[src/rtl/axil_uart_tx.sv]
// AXI4-Lite slave UART transmitter: register writes fill a TX FIFO that is
// serialized 8N1, LSB first, onto tx_o.
module axil_uart_tx #(
   parameter int CLKS_PER_BIT = 868,
   parameter int FIFO_DEPTH   = 16
) (
   input  logic        clk_i,
   input  logic        rst_i,
   input  logic [3:0]  s_axi_awaddr_i,
   input  logic        s_axi_awvalid_i,
   output logic        s_axi_awready_o,
   input  logic [31:0] s_axi_wdata_i,
   input  logic [3:0]  s_axi_wstrb_i,
   input  logic        s_axi_wvalid_i,
   output logic        s_axi_wready_o,
   output logic [1:0]  s_axi_bresp_o,
   output logic        s_axi_bvalid_o,
   input  logic        s_axi_bready_i,
   input  logic [3:0]  s_axi_araddr_i,
   input  logic        s_axi_arvalid_i,
   output logic        s_axi_arready_o,
   output logic [31:0] s_axi_rdata_o,
   output logic [1:0]  s_axi_rresp_o,
   output logic        s_axi_rvalid_o,
   input  logic        s_axi_rready_i,
   output logic        tx_o
);
   localparam int BW = $clog2(CLKS_PER_BIT);
   localparam int PW = $clog2(FIFO_DEPTH);
   localparam logic [BW-1:0] BAUD_LAST = BW'(CLKS_PER_BIT - 1);
   localparam logic [PW:0]   FULL_CNT  = (PW+1)'(FIFO_DEPTH);

   typedef enum logic [1:0] {S_IDLE, S_START, S_DATA, S_STOP} state_t;

   logic [7:0]    mem [FIFO_DEPTH];
   logic [PW-1:0] wr_ptr_q, wr_ptr_d, rd_ptr_q, rd_ptr_d;
   logic [PW:0]   count_q, count_d;
   logic          bvalid_q, bvalid_d, rvalid_q, rvalid_d;
   logic [31:0]   rdata_q, rdata_d;
   state_t        state_q, state_d;
   logic [BW-1:0] baud_q, baud_d;
   logic [2:0]    idx_q, idx_d;
   logic [7:0]    shift_q, shift_d;
   logic          tx_q, tx_d;

   logic wr_hs, rd_hs, fifo_empty, fifo_full, push, pop, clr, bit_end;
   logic unused_bits;

   assign unused_bits = ^{s_axi_awaddr_i[1:0], s_axi_araddr_i[1:0],
                          s_axi_wdata_i[31:8], s_axi_wstrb_i[3:1]};

   // Ready is combinational so a handshake completes in the cycle both valids meet.
   assign wr_hs      = s_axi_awvalid_i && s_axi_wvalid_i && !bvalid_q && !rst_i;
   assign rd_hs      = s_axi_arvalid_i && !rvalid_q && !rst_i;
   assign fifo_empty = (count_q == '0);
   assign fifo_full  = (count_q == FULL_CNT);
   assign push       = wr_hs && (s_axi_awaddr_i[3:2] == 2'd1) && s_axi_wstrb_i[0] && !fifo_full;
   assign clr        = wr_hs && (s_axi_awaddr_i[3:2] == 2'd3) && s_axi_wdata_i[0];
   assign bit_end    = (baud_q == BAUD_LAST);

   assign s_axi_awready_o = wr_hs;
   assign s_axi_wready_o  = wr_hs;
   assign s_axi_arready_o = rd_hs;
   assign s_axi_bvalid_o  = bvalid_q;
   assign s_axi_bresp_o   = 2'b00;
   assign s_axi_rvalid_o  = rvalid_q;
   assign s_axi_rdata_o   = rdata_q;
   assign s_axi_rresp_o   = 2'b00;
   assign tx_o            = tx_q;

   always_comb begin
      bvalid_d = bvalid_q ? !s_axi_bready_i : wr_hs;
      rvalid_d = rvalid_q ? !s_axi_rready_i : rd_hs;
      rdata_d  = rdata_q;
      if (rd_hs) begin
         rdata_d = '0;
         if (s_axi_araddr_i[3:2] == 2'd2)
            rdata_d = {28'd0, fifo_full, fifo_empty, 2'b00};
      end
   end

   always_comb begin
      state_d = state_q;
      baud_d  = baud_q;
      idx_d   = idx_q;
      shift_d = shift_q;
      tx_d    = tx_q;
      pop     = 1'b0;
      if (state_q != S_IDLE)
         baud_d = bit_end ? '0 : baud_q + BW'(1);
      case (state_q)
         S_IDLE: begin
            tx_d = 1'b1;
            if (!fifo_empty) begin
               pop     = 1'b1;
               shift_d = mem[rd_ptr_q];
               state_d = S_START;
               baud_d  = '0;
               tx_d    = 1'b0;
            end
         end
         S_START: begin
            if (bit_end) begin
               state_d = S_DATA;
               idx_d   = 3'd0;
               tx_d    = shift_q[0];
            end
         end
         S_DATA: begin
            if (bit_end) begin
               if (idx_q == 3'd7) begin
                  state_d = S_STOP;
                  tx_d    = 1'b1;
               end else begin
                  idx_d = idx_q + 3'd1;
                  tx_d  = shift_q[idx_q + 3'd1];
               end
            end
         end
         default: begin
            // Chain straight into the next start bit when more data is queued.
            if (bit_end) begin
               if (!fifo_empty) begin
                  pop     = 1'b1;
                  shift_d = mem[rd_ptr_q];
                  state_d = S_START;
                  tx_d    = 1'b0;
               end else begin
                  state_d = S_IDLE;
                  tx_d    = 1'b1;
               end
            end
         end
      endcase
   end

   always_comb begin
      wr_ptr_d = wr_ptr_q;
      rd_ptr_d = rd_ptr_q;
      count_d  = count_q;
      if (clr) begin
         wr_ptr_d = '0;
         rd_ptr_d = '0;
         count_d  = '0;
      end else begin
         if (push)
            wr_ptr_d = wr_ptr_q + PW'(1);
         if (pop)
            rd_ptr_d = rd_ptr_q + PW'(1);
         if (push && !pop)
            count_d = count_q + (PW+1)'(1);
         else if (pop && !push)
            count_d = count_q - (PW+1)'(1);
      end
   end

   always_ff @(posedge clk_i) begin
      if (push)
         mem[wr_ptr_q] <= s_axi_wdata_i[7:0];
   end

   always_ff @(posedge clk_i) begin
      if (rst_i) begin
         wr_ptr_q <= '0;
         rd_ptr_q <= '0;
         count_q  <= '0;
         bvalid_q <= 1'b0;
         rvalid_q <= 1'b0;
         rdata_q  <= '0;
         state_q  <= S_IDLE;
         baud_q   <= '0;
         idx_q    <= '0;
         shift_q  <= '0;
         tx_q     <= 1'b1;
      end else begin
         wr_ptr_q <= wr_ptr_d;
         rd_ptr_q <= rd_ptr_d;
         count_q  <= count_d;
         bvalid_q <= bvalid_d;
         rvalid_q <= rvalid_d;
         rdata_q  <= rdata_d;
         state_q  <= state_d;
         baud_q   <= baud_d;
         idx_q    <= idx_d;
         shift_q  <= shift_d;
         tx_q     <= tx_d;
      end
   end

endmodule

[config.mk]
export PLATFORM = asap7
export DESIGN_NAME = axil_uart_tx
export DESIGN_NICKNAME = d
export VERILOG_FILES = /design/src/rtl/axil_uart_tx.sv
export SDC_FILE = /design/constraint.sdc
export NUM_CORES = 1
export LEC_CHECK = 0
export BUFFER_PORTS_ARGS = -buffer_cell BUFx3_ASAP7_75t_R
export CAP_MARGIN = 20
export CORE_MARGIN = 1
export CORE_UTILIZATION = 24
export CORNER = TC
export CTS_CLUSTER_SIZE = 25
export DETAILED_ROUTE_END_ITERATION = 6
export SETUP_SLACK_MARGIN = 2.0
export SYNTH_ARGS = -nofsm -noshare
export SYNTH_HDL_FRONTEND = slang
export SYNTH_SLANG_ARGS = --single-unit
[constraint.sdc]
# times in ps, capacitances in fF
create_clock -name clk_i -period 995 [get_ports clk_i]
set_input_delay 0 -clock clk_i [delete_from_list [all_inputs] [get_ports clk_i]]
set_output_delay 0 -clock clk_i [all_outputs]
set_load 1 [all_outputs]
# After elaboration in Yosys (flattened, before gate mapping)
# Memory sizes are Yosys's and may differ from the RTL's. A register that Yosys moved wholly into a read port is not among the register bits.
# Cells that the tools add are included.
# classes
n_addsub,6
multipliers,0
n_div,0
n_lt_le_gt_ge,1
n_eq_ne,13
shifts,0
mux,38
bitwise_logic,1
reduce_logical,32
# ops
cell,count
2-to-1 mux 10 bit,4
2-to-1 mux 8 bit,2
case mux 8 bit (2 select lines),1
2-to-1 mux 1 bit,13
logical AND 1 bit,12
2-to-1 mux 4 bit,3
"adder 10 x 1 -> 10 bit, second input constant",1
"equality test 10 bit, second input constant",1
2-to-1 mux 2 bit,5
2-to-1 mux 5 bit,2
"!= test 2 bit, second input constant",5
2-to-1 mux 3 bit,3
"adder 4 x 1 -> 4 bit, second input constant",2
zero test 1 bit,8
nonzero test 2 bit,4
"equality test 2 bit, second input constant",3
case mux 2 bit (3 select lines),1
case mux 3 bit (2 select lines),1
"adder 5 x 1 -> 5 bit, second input constant",1
"equality test 5 bit, second input constant",1
zero test 5 bit,1
AND reduction 5 bit,1
"subtractor 5 x 1 -> 5 bit, second input constant",1
"equality test 2 x 1 -> 1 bit, second input constant",2
12 further kinds,13
# totals
ff_bits,71
latch_bits,0
mem_bits_rw,128
mem_bits_ro,0
in_bits,51
out_inout_bits,42
word_cells,103
n_memories,1
# memory_table
name,depth,width,read_ports,rd_ports_with_merged_regs,wr,line_no,text
mem,16,8,1,1,1,35,logic [7:0] mem [FIFO_DEPTH];

# Depth between registers and ports, before layout
# Gate-level depths: netlist of run 1.
# logic_depth
depth_word,10
ltp_mapped,13
ltp_nobuf,11

# Worst setup path after synthesis of run 1
# Ideal clock, no wire load.
# synth_timing
path_type,reg-to-reg
startpoint,register baud_q[0]
endpoint,register count_q[3]
setup_time_ps,17.8
arrival_ps,427.1
setup_slack_ps,550.1
stages_incl_launch_ff,13
path_buffers,1
synth_period_minus_slack_ps,444.9
cell_sequence,DFFHQNx1 -> OR2x2 -> OR5x1 -> OA31x2 -> BUFx3 -> NAND2x1 -> INVx1 -> FAx1 -> FAx1 -> INVx1 -> OR3x1 -> AND3x1 -> OA21x2
# synth_between
elab_chain_len,6
word_cells_on_any_way,8
cone_classes,eq/ne: 1; mux: 3; reduce/logical: 4
# synth_lines
item,line_no,text
from (decl),41,"logic [BW-1:0] baud_q, baud_d;"
from (signal assigned),183,baud_q <= baud_d;
equality test 10 bit (*),59,assign bit_end = (baud_q == BAUD_LAST);
2-to-1 mux 1 bit (*),122,if (bit_end) begin
case mux 1 bit (2 select lines) (*),91,case (state_q)
zero test 1 bit,150,if (push && !pop)
logical AND 1 bit,150,
2-to-1 mux 5 bit or nonzero test 2 bit (tied branches),--,
to (signal assigned),178,count_q <= count_d;
to (decl),37,"logic [PW:0] count_q, count_d;"
# Every way passes the cells marked *; elsewhere a longest branch is shown, timed or not.
# A chain may end at the register's enable or synchronous reset.

# Worst setup path after layout of run 1
# layout_timing
startpoint,register state_q[1]
endpoint,register count_q[3]
# layout_between
elab_chain_len,6
word_cells_on_any_way,10
cone_classes,eq/ne: 2; mux: 2; reduce/logical: 6
# layout_lines
item,line_no,text
from (decl),40,"state_t state_q, state_d;"
from (signal assigned),182,state_q <= state_d;
equality test 2 bit or equality test 2 x 1 -> 1 bit (tied branches),91,
OR reduction 2 bit (no source line),--,
case mux 1 bit (2 select lines) (*),91,
zero test 1 bit,150,
logical AND 1 bit,150,
2-to-1 mux 5 bit or nonzero test 2 bit (tied branches),--,
# Marks and branches as above.

==> results of run 1 <==
## Yosys cell counts
master / number / area share, %
AND2x2: 15 / 1.0
AND3x1: 31 / 2.1
AND3x2: 1 / 0.080
AND4x1: 7 / 0.56
AND5x1: 2 / 0.18
AND5x2: 3 / 0.69
AO21x1: 46 / 3.2
AO221x1: 1 / 0.11
AO32x1: 2 / 0.18
AOI211x1: 1 / 0.14
AOI21x1: 9 / 0.82
BUFx2: 75 / 4.3
BUFx3: 23 / 1.6
BUFx6f: 14 / 1.6
DFFHQNx1: 173 / 40
FAx1: 2 / 0.32
INVx1: 104 / 3.6
INVx5: 1 / 0.080
NAND2x1: 204 / 14
NAND2x2: 2 / 0.23
NAND3x1: 1 / 0.13
NOR2x1: 16 / 1.1
NOR3x1: 1 / 0.13
OA211x2: 70 / 6.4
OA21x2: 132 / 11
OA31x2: 1 / 0.17
OAI21x1: 7 / 0.64
OAI22x1: 1 / 0.11
OR2x2: 3 / 0.21
OR3x1: 62 / 4.2
OR4x1: 11 / 0.88
OR5x1: 3 / 0.27
TIELOx1: 1 / 0.034
XNOR2x1: 1 / 0.14
XNOR2x2: 2 / 0.25
XOR2x1: 2 / 0.27
XOR2x2: 2 / 0.25
## logic make-up after synthesis
group | share of synthesized area, %
AOI/OAI and AO/OA | 22.3
xor gates and xnor gates | 0.914
adders and majority gates | 0.320
buffers and inverters | 11.1
DFF | 39.5
other | 0.0343
and+or+nand+nor | 25.8
## power groups by stage
stage	sequential [uW]	combinational (uW)	clock, uW
after floorplan	247	183	0
after global placement	261	183	0
after detailed placement	261	183	0
after CTS	255	187	229
after global routing	256	196	236
final	255	187	227
## what timing repair did
| item | CTS | global route |
|---|---|---|
| hold buffers | 44 | 0 |
| gates resized for setup | 0 | 0 |
| endpoints found under the hold margin | 154 | 0 |
## state kept, by name, indices dropped and copies added, names as in the netlist, named ones only
signal          cells
wr_ptr_q            4
count_q             5
tx_o                1
s_axi_rvalid_o      1
mem               128
s_axi_bvalid_o      1
rd_ptr_q            4
state_q             2
idx_q               3
shift_q             8
s_axi_rdata_o       2
baud_q             10
## cell type report
type	instances	area share, %
multi-input combinational	641	45.7
sequential	173	36.6
clock buffer	23	4.52
timing repair buffer	73	4.17
tap	170	3.60
inverter	105	3.37
tie	34	1.08
clock inverter	8	0.920
## metal layers
metal | part of all wire, % | vias up | GRT usage (%) | wire (microns)
M7 | 0 | - | 0 | 0
M6 | 0 | 0 | 0 | 0
M5 | 1.7 | 0 | 1.02 | 42
M4 | 7.9 | 35 | 1.75 | 193
M3 | 45 | 300 | 8.92 | 1100
M2 | 45 | 4628 | 11.8 | 1090
M1 | - | 3376 | - | -
## per-stage QoR
| stage | setup slack (ps) | util (%) |
|---|---|---|
| finish | 507 | 26.1 |
| floorplan | 550 | - |
| detailed placement | 509 | 24.1 |
| global placement | 508 | 24.1 |
| global route | 483 | 26.1 |
| CTS | 506 | 26.1 |
## worst max-delay path by stage
stage	slack, ps	to	depth (start not counted)
floorplan	550	count_q[3]$_SDFFE_PP0P_	12
global placement	508	count_q[3]$_SDFFE_PP0P_	11
detailed placement	509	count_q[3]$_SDFFE_PP0P_	11
CTS	506	count_q[3]$_SDFFE_PP0P_	11
global route	483	count_q[3]$_SDFFE_PP0P_	11
finish	507	count_q[3]$_SDFFE_PP0P_	11
## worst reg2reg max path, delay by kind of cell, from the launching register on
kind,cells,stage delay (ps)
simple gates,4,163
flops,1,82
fa+ha+maj,2,70
compound gates,3,114
buf+inv,2,44
==> results.sh, run 1 <==
export IMPL_status="complete, but fails checks"
export IMPL_violations="negative hold slack"
export IMPL_wl_microns=2430
export IMPL_cap_violations=0
export IMPL_crit_required_ps=1059
export IMPL_internal_power_uw=462
export IMPL_gp_congestion=0.546
export IMPL_hold_violations=8
export IMPL_setup_viol=0
export IMPL_path_clk_slew_ps=15
export IMPL_fin_setup_tns_ps=0
export IMPL_power_switching_uw=207
export IMPL_h_tree_depth=4
export IMPL_numCtsBuffers=17
export IMPL_ys_types=37
export IMPL_critPathKind="reg -> reg"
export IMPL_final_cell_area_sq_um=138
export IMPL_critical_path_top_delay_family="simple AND/OR/NAND/NOR gates"
export IMPL_start_util_pct=24.2
export IMPL_instances_no_fill=1227
export IMPL_syn_inst=1032
export IMPL_crit_start="state_q[1]$_SDFFE_PP0P_"
export IMPL_fillers=2266
export IMPL_cts_setup_buffers=0
export IMPL_grt_max_degree=59
export IMPL_syn_area_per_cell_sq_um=0.124
export IMPL_crit_path_start_kind="register"
export IMPL_seq_area_sq_um=50.5
export IMPL_firstDrtPassIters=3
export IMPL_finalMaxSlewViolations=0
export IMPL_worstPathMaxFanout=26
export IMPL_timing_hold_ws_ps=-2.96
export IMPL_die_x_microns=25.1
export IMPL_placed_area_sq_um=127
export IMPL_final_nets=1098
export IMPL_r2r_setup_slack_ps=507
export IMPL_tritoncts="built"
export IMPL_io_pins=93
export IMPL_final_cell_mix="NAND2x1, DFFHQNx1, OA21x2"
export IMPL_slew_headroom_pct=39.4
export IMPL_endpoint_kind="register"
export IMPL_rows=85
export IMPL_grt_pass1_wl_microns=3800
export IMPL_path_cells="NAND2x1 > OR2x2 > OA31x2 > NAND2x1 > INVx1 > FAx1 > FAx1 > INVx1 > OR3x1 > AOI21x1 > OA21x2"
export IMPL_synth_warnings=1
export IMPL_track_usage_pct=4.81
export IMPL_holdCritPathClass="in -> reg"
export IMPL_multi_input_area_sq_um=63.0
export IMPL_first_global_vias=7535
export IMPL_layout_commonest_cell="NAND2x1"
export IMPL_max_freq_ghz=2.05
export IMPL_cp_slowest_stage_delay_ps=82
export IMPL_synth_cell_area_sq_um=128
export IMPL_p_comb_share_pct=27.9
export IMPL_p_leak_uw=0.132
export IMPL_grt_ovfl_total=0
export IMPL_fin_crit_sh_pct=49.1
export IMPL_numPlacedInstances=1152
export IMPL_design_die_area_sq_um=628
export IMPL_dpl_hpwl_microns=1560
export IMPL_cts_sinks=173
export IMPL_routed_via_density=6.80
export IMPL_drc_errors=0
export IMPL_diodes=0
export IMPL_dieHeight_microns=25.1
export IMPL_rr_worst_depth=11
export IMPL_clock_skew_ps=9.83
export IMPL_hold_start="s_axi_wdata_i[7]"
export IMPL_cpMaxStageDelayCell="DFFHQNx1"
export IMPL_hold_depth=4
export IMPL_cp_arrival_ps=552
export IMPL_tightest_slew_ps=194
export IMPL_r2r_start="state_q[1]$_SDFFE_PP0P_"
export IMPL_crit_buf_inv=2
export IMPL_rsz0062_at_grt="no"
export IMPL_power_uw=669
export IMPL_switching_share_pct=30.9
export IMPL_p_per_area_nw_per_um2=4850
export IMPL_drtIter0Drc=168
export IMPL_ir_drop_v=0.00160
export IMPL_holdPathEnd="mem[13][7]$_DFFE_PP_"
export IMPL_wl_per_cell_microns=1.98
export IMPL_synth_seq_area_share_pct=39.5
export IMPL_cts_root_buf="BUFx8"
export IMPL_drive_above_1_share_pct=32.0
export IMPL_core_area_sq_um=528
export IMPL_cts_buffer_depth=2
export IMPL_fin_crit_ps=488
export IMPL_ant_nets=0
export IMPL_r2r_end="count_q[3]$_SDFFE_PP0P_"
export IMPL_vias=8339
export IMPL_pwr_share_clk_pct=34.0
export IMPL_ys_ff_latch=173
export IMPL_power_frac_seq_pct=38.1
export IMPL_syn2layout_area_growth_pct=7.96
export IMPL_port_buffers=27
export IMPL_clock_latency_ps=85
Note: power is estimated with default switching activity, not from simulation.
==> run 2: changes to the inputs <==
--- a/config.mk
+++ b/config.mk
@@ -5,6 +5,7 @@
 export SDC_FILE = /design/constraint.sdc
 export NUM_CORES = 1
 export LEC_CHECK = 0
+export ABC_AREA = 1
 export BUFFER_PORTS_ARGS = -buffer_cell BUFx3_ASAP7_75t_R
 export CAP_MARGIN = 20
 export CORE_MARGIN = 1
==> constraint.sdc (replaced) <==
# times in ps, capacitances in fF
create_clock -name clk_i -period 500 [get_ports clk_i]
set_input_delay 0 -clock clk_i [delete_from_list [all_inputs] [get_ports clk_i]]
set_output_delay 0 -clock clk_i [all_outputs]
set_load 1 [all_outputs]
==> results.sh, run 2 <==
export IMPL_status="finished clean"
export IMPL_cts_sinks=173
export IMPL_diodes=0
export IMPL_routed_via_density=7.15
export IMPL_cts_buffer_depth=2
export IMPL_fillers=2376
export IMPL_final_nets=1194
export IMPL_finalMaxSlewViolations=0
export IMPL_hold_violations=0
export IMPL_port_buffers=27
export IMPL_yosys_area_share_simple_pct=26.5
export IMPL_reg_largest_list="mem x128, baud_q x10, shift_q x8"
export IMPL_tritoncts="built"
export IMPL_max_freq_ghz=2.37
export IMPL_endpoint_kind="register"
export IMPL_grt_ovfl_total=0
export IMPL_clock_latency_ps=86
export IMPL_ys_ff_latch=173
export IMPL_io_pins=93
export IMPL_synth_common_cells="AO21x1, DFFHQNx1, NAND2x1"
export IMPL_synthTopCellsByArea="DFFHQNx1, AO21x1, NAND2x1, OR3x1, BUFx2"
export IMPL_critPathKind="reg -> reg"
export IMPL_cp_arrival_ps=484
export IMPL_core_area_sq_um=557
export IMPL_synth_compound_area_share_pct=26.2
export IMPL_largest_reg_flops=128
export IMPL_ir_drop_v=0.00357
export IMPL_synth_comb_area_leader="simple AND/OR/NAND/NOR gates"
export IMPL_fin_crit_ps=423
export IMPL_rsz0062_at_grt="no"
export IMPL_synth_ff_type="DFFHQNx1"
export IMPL_fin_setup_tns_ps=0
export IMPL_seq_area_sq_um=50.5
export IMPL_cap_violations=0
export IMPL_holdCritPathClass="in -> reg"
export IMPL_clock_skew_ps=12.3
export IMPL_synth_warnings=1
export IMPL_worstPathMaxFanout=6
export IMPL_crit_path_start_kind="register"
export IMPL_p_per_area_nw_per_um2=8560
export IMPL_m2_length_microns=1150
export IMPL_place_ws_ps=75.9
export IMPL_crit_required_ps=561
export IMPL_drc_errors=0
export IMPL_wl_microns=2910
export IMPL_h_tree_depth=4
export IMPL_synth_top_cell_by_area="DFFHQNx1"
export IMPL_p_leak_uw=0.137
export IMPL_yosysMostFrequentCell="AO21x1"
export IMPL_gp_congestion=0.531
export IMPL_dpl_hpwl_microns=1710
export IMPL_rows=87
export IMPL_setup_viol=0
export IMPL_syn2layout_area_growth_pct=8.14
export IMPL_drive_above_1_share_pct=16.0
export IMPL_post_synth_top_area_fraction_pct=37.3
export IMPL_start_util_pct=24.3
export IMPL_synth_cell_area_sq_um=135
export IMPL_tightest_slew_ps=242
export IMPL_final_cell_mix="AO21x1, DFFHQNx1, NAND2x1"
export IMPL_synth_seq_area_share_pct=37.3
export IMPL_die_x_microns=25.7
export IMPL_wl_m3_microns=1460
export IMPL_grt_max_degree=70
export IMPL_path_cells="NAND2x1 > NOR2x1 > AND2x2 > NOR2x1 > AOI21x1 > FAx1 > FAx1 > INVx1 > AO31x2 > NAND3x1 > AOI21x1"
export IMPL_cpMaxStageDelayCell="DFFHQNx1"
export IMPL_ys_types=35
export IMPL_power_uw=1250
export IMPL_firstDrtPassIters=4
export IMPL_first_global_vias=8728
export IMPL_numCtsBuffers=17
export IMPL_crit_buf_inv=1
export IMPL_track_usage_pct=5.29
export IMPL_cts_setup_buffers=0
export IMPL_synthArstFlopShare_pct=0
export IMPL_cts_root_buf="BUFx8"
export IMPL_dieHeight_microns=25.7
export IMPL_slew_headroom_pct=24.3
export IMPL_drtIter0Drc=158
export IMPL_layout_commonest_cell="AO21x1"
export IMPL_synth_fa_ha_area_share_pct=0.302
export IMPL_m4_length_microns=246
export IMPL_ant_nets=0
export IMPL_path_clk_slew_ps=13
export IMPL_multi_input_area_sq_um=72.0
export IMPL_syn_inst=1126
export IMPL_synth_xor_area_share_pct=0.119
export IMPL_critical_path_top_delay_family="simple AND/OR/NAND/NOR gates"
export IMPL_syn_area_per_cell_sq_um=0.120
export IMPL_layout_setup_ws_ps=77.4
export IMPL_vias=9475
export IMPL_grt_pass1_wl_microns=4520
export IMPL_fin_crit_sh_pct=84.5
export IMPL_wl_per_cell_microns=2.19
export IMPL_cp_slowest_stage_delay_ps=70
export IMPL_regMostFlops="mem"
export IMPL_design_die_area_sq_um=662
[run 2: changes by cell type in the layout (fill, tap and decap cells not counted), moves of 11 or more]
cell,previous run,this run
AND2x2,15,29
AND3x1,31,13
AO21x1,46,226
AO221x1,1,16
AOI21x1,9,64
BUFx3,29,43
INVx1,104,66
NAND2x1,204,166
NOR2x1,16,36
OA211x2,70,5
OA21x2,132,9
OAI21x1,7,18
OR3x1,62,131
[run 2: logic make-up after synthesis]
family | Yosys count
buffers and inverters | 199
other | 1
flip-flops | 173
AO/OA/AOI/OAI | 352
adder cells (fa/ha/maj) | 2
AND/OR/NAND/NOR | 398
XOR/XNOR | 1
[run 2: worst register-to-register path: cells and delay by family, from the launching register on]
family	cells	stage delay [ps]
flip-flops	1	70
buffers and inverters	1	31
AND/OR/NAND/NOR	5	115
AO/OA/AOI/OAI	3	91
adder cells (fa/ha/maj)	2	100
[run 2: routing by layer]
layer	up-vias	share of wire, %	track usage (%)
M1	3745	-	-
M2	5209	40	12.0
M3	468	50	11.1
M4	53	8.5	1.33
M5	0	1.7	1.13
M6	0	0	0
M7	-	0	0
[run 2: cell type report]
cell class | instances | share of cell area (%)
clock buffers | 22 | 4.00
clock inverters | 7 | 0.618
inverters | 78 | 2.49
multi-input cells | 753 | 49.2
flip-flops and latches | 173 | 34.5
well taps | 174 | 3.47
tie cells | 34 | 1.02
repair buffers | 84 | 4.71
[run 2: power breakdown]
part	leakage [uW]	internal (uW)	switching [uW]
Clock	0.00990	250	176
Combinational	0.0894	141	209
Sequential	0.0372	455	19.8
[run 2: worst paths after layout]
check	start	to	slack, ps	cells past startpoint
hold reg to reg	mem[11][2]$_DFFE_PP_	mem[11][2]$_DFFE_PP_	62	2
setup reg to reg	count_q[0]$_SDFFE_PP0P_	count_q[3]$_SDFFE_PP0P_	77	11
setup / recovery	count_q[0]$_SDFFE_PP0P_	count_q[3]$_SDFFE_PP0P_	77	11
hold / removal	s_axi_arvalid_i	s_axi_rvalid_o$_SDFF_PP0_	4	5
[run 2: per-stage QoR]
step / cell area [sq um] / cells / hold slack (ps) / util [%]
after CTS: 146 / 1324 / 0.292 / 26.3
after global routing: 146 / 1325 / 4.73 / 26.3
after detailed placement: 137 / 1257 / 29.7 / 24.5
after floorplan: 137 / 1159 / 13.3 / -
final: 146 / 1325 / 4.27 / 26.3
after global placement: 137 / 1257 / 28.9 / 24.5
[run 2: timing repair]
item	in CTS	in global routing
hold buffers	38	1
endpoints found under the hold margin	63	1
gates resized for setup	0	0
==> run 3: changes to the inputs <==
==> constraint.sdc (replaced) <==
# times in ps, capacitances in fF
create_clock -name clk_i -period 410 [get_ports clk_i]
set_input_delay 0 -clock clk_i [delete_from_list [all_inputs] [get_ports clk_i]]
set_output_delay 0 -clock clk_i [all_outputs]
set_load 1 [all_outputs]
==> results.sh, run 3 (synthesis gave the netlist of run 2 again) <==
export IMPL_path_clk_slew_ps=15
export IMPL_cp_arrival_ps=432
export IMPL_finalMaxSlewViolations=0
export IMPL_r2r_start="count_q[0]$_SDFFE_PP0P_"
export IMPL_holdPathEnd="mem[7][1]$_DFFE_PP_"
export IMPL_cts_root_buf="BUFx8"
export IMPL_start_util_pct=24.3
export IMPL_r2r_end="count_q[3]$_SDFFE_PP0P_"
export IMPL_final_cell_mix="AO21x1, DFFHQNx1, NAND2x1"
export IMPL_layout_commonest_cell="AO21x1"
export IMPL_wl_microns=2960
export IMPL_gp_congestion=0.525
export IMPL_tritoncts="built"
export IMPL_core_area_sq_um=557
export IMPL_drive_above_1_share_pct=16.7
export IMPL_grt_pass1_wl_microns=4590
export IMPL_power_uw=1620
export IMPL_h_tree_depth=4
export IMPL_largest_reg_flops=128
export IMPL_rows=87
export IMPL_cts_sinks=173
export IMPL_hold_depth=4
export IMPL_dieHeight_microns=25.7
export IMPL_cpMaxStageDelayCell="DFFHQNx1"
export IMPL_m4_length_microns=216
export IMPL_firstDrtPassIters=4
export IMPL_switching_share_pct=32.0
export IMPL_ant_nets=0
export IMPL_numCtsBuffers=17
export IMPL_clock_latency_ps=82
export IMPL_power_frac_seq_pct=35.7
export IMPL_ctsResizeCount=0
export IMPL_cap_violations=0
export IMPL_first_global_vias=8838
export IMPL_final_cell_area_sq_um=149
export IMPL_port_buffers=27
export IMPL_holdCritPathClass="in -> reg"
export IMPL_track_usage_pct=5.37
export IMPL_p_per_area_nw_per_um2=10900
export IMPL_reg_largest_list="mem x128, baud_q x10, shift_q x8"
export IMPL_rsz0062_at_grt="no"
export IMPL_setup_viol=0
export IMPL_max_freq_ghz=2.70
export IMPL_m2_length_microns=1200
export IMPL_fin_crit_sh_pct=90.2
export IMPL_r2r_setup_slack_ps=40
export IMPL_crit_required_ps=472
export IMPL_hold_violations=0
export IMPL_final_nets=1202
export IMPL_critPathKind="reg -> reg"
export IMPL_internal_power_uw=1100
export IMPL_cts_setup_buffers=0
export IMPL_cts_buffer_depth=2
export IMPL_pwr_share_clk_pct=37.3
export IMPL_worstPathMaxFanout=4
export IMPL_rr_worst_depth=11
export IMPL_fin_util_pct=26.7
export IMPL_status="finished clean"
export IMPL_routed_via_density=7.19
export IMPL_crit_buf_inv=1
export IMPL_p_leak_uw=0.141
export IMPL_die_x_microns=25.7
export IMPL_fillers=2371
export IMPL_diodes=0
export IMPL_cp_slowest_stage_delay_ps=70
export IMPL_grt_max_degree=70
export IMPL_dpl_hpwl_microns=1710
export IMPL_wl_m3_microns=1500
export IMPL_power_switching_uw=518
export IMPL_fin_crit_ps=370
export IMPL_drc_errors=0
export IMPL_hold_buffers=38
export IMPL_grt_ovfl_total=0
export IMPL_vias=9599
export IMPL_critical_path_top_delay_family="simple AND/OR/NAND/NOR gates"
export IMPL_clock_skew_ps=8.30
export IMPL_regMostFlops="mem"
export IMPL_wl_per_cell_microns=2.22
export IMPL_syn2layout_area_growth_pct=10.0
export IMPL_slew_headroom_pct=45.2
export IMPL_fin_setup_tns_ps=0
export IMPL_drtIter0Drc=171
export IMPL_p_comb_share_pct=27.0
export IMPL_path_cells="NAND2x1 > NOR2x1 > AND2x2 > NOR2x1 > AOI21x1 > FAx1 > FAx1 > INVx1 > AO31x2 > NAND3x1 > AOI21x1"
export IMPL_design_die_area_sq_um=662
export IMPL_tightest_slew_ps=175
export IMPL_io_pins=93
export IMPL_ir_drop_v=0.00417
export IMPL_hold_start="s_axi_wdata_i[1]"
export IMPL_crit_path_start_kind="register"
export IMPL_endpoint_kind="register"
export IMPL_placed_area_sq_um=138
run 3: cell type report:
cell class              count  area, sq um  share of cell area (%)
inverters                  78         3.65                    2.45
well taps                 174         5.07                    3.41
multi-input cells         753         72.0                    48.3
clock inverters             9         1.66                    1.12
repair buffers             92         7.73                    5.19
flip-flops and latches    173         50.5                    33.9
tie cells                  34         1.49                   0.999
clock buffers              22         6.81                    4.58
run 3: how the worst max path moves through the flow:
stage | startpoint | to | slack, ps | cells past startpoint
2_1_floorplan | count_q[0]$_SDFFE_PP0P_ | count_q[3]$_SDFFE_PP0P_ | 11 | 11
3_3_place_gp | count_q[0]$_SDFFE_PP0P_ | count_q[3]$_SDFFE_PP0P_ | 40 | 11
4_1_cts | count_q[0]$_SDFFE_PP0P_ | count_q[3]$_SDFFE_PP0P_ | 39 | 11
6_report | count_q[0]$_SDFFE_PP0P_ | count_q[3]$_SDFFE_PP0P_ | 40 | 11
3_5_place_dp | count_q[0]$_SDFFE_PP0P_ | count_q[3]$_SDFFE_PP0P_ | 40 | 11
5_1_grt | count_q[0]$_SDFFE_PP0P_ | count_q[3]$_SDFFE_PP0P_ | 22 | 11
run 3: power by group through the flow:
stage	sequential (uW)	combinational, uW	clock [uW]
global route	580	460	624
finish	578	437	605
CTS	579	438	609
detailed placement	593	430	0
floorplan	589	385	0
global placement	593	430	0
run 3: layer usage:
metal	global-route usage, %	vias to the layer above	share of wire [%]
M7	0	-	0
M6	0	0	0
M5	0.989	0	1.4
M4	1.09	63	7.3
M3	11.3	468	51
M2	12.4	5305	40
M1	-	3763	-
run 3: worst min-delay path, cell delays in order:
cell and delay (ps):
BUFx2 15, BUFx3 16, INVx1 44, OAI21x1 17
run 3: metrics by stage:
step | hold WS, ps | setup slack, ps | instances
3_5_place_dp | 28.6 | 39.8 | 1266
5_1_grt | 0.596 | 22.2 | 1335
3_3_place_gp | 29.0 | 39.9 | 1266
6_report | 0.531 | 40.2 | 1335
4_1_cts | 0.996 | 38.5 | 1335
2_1_floorplan | 13.3 | 11.0 | 1159
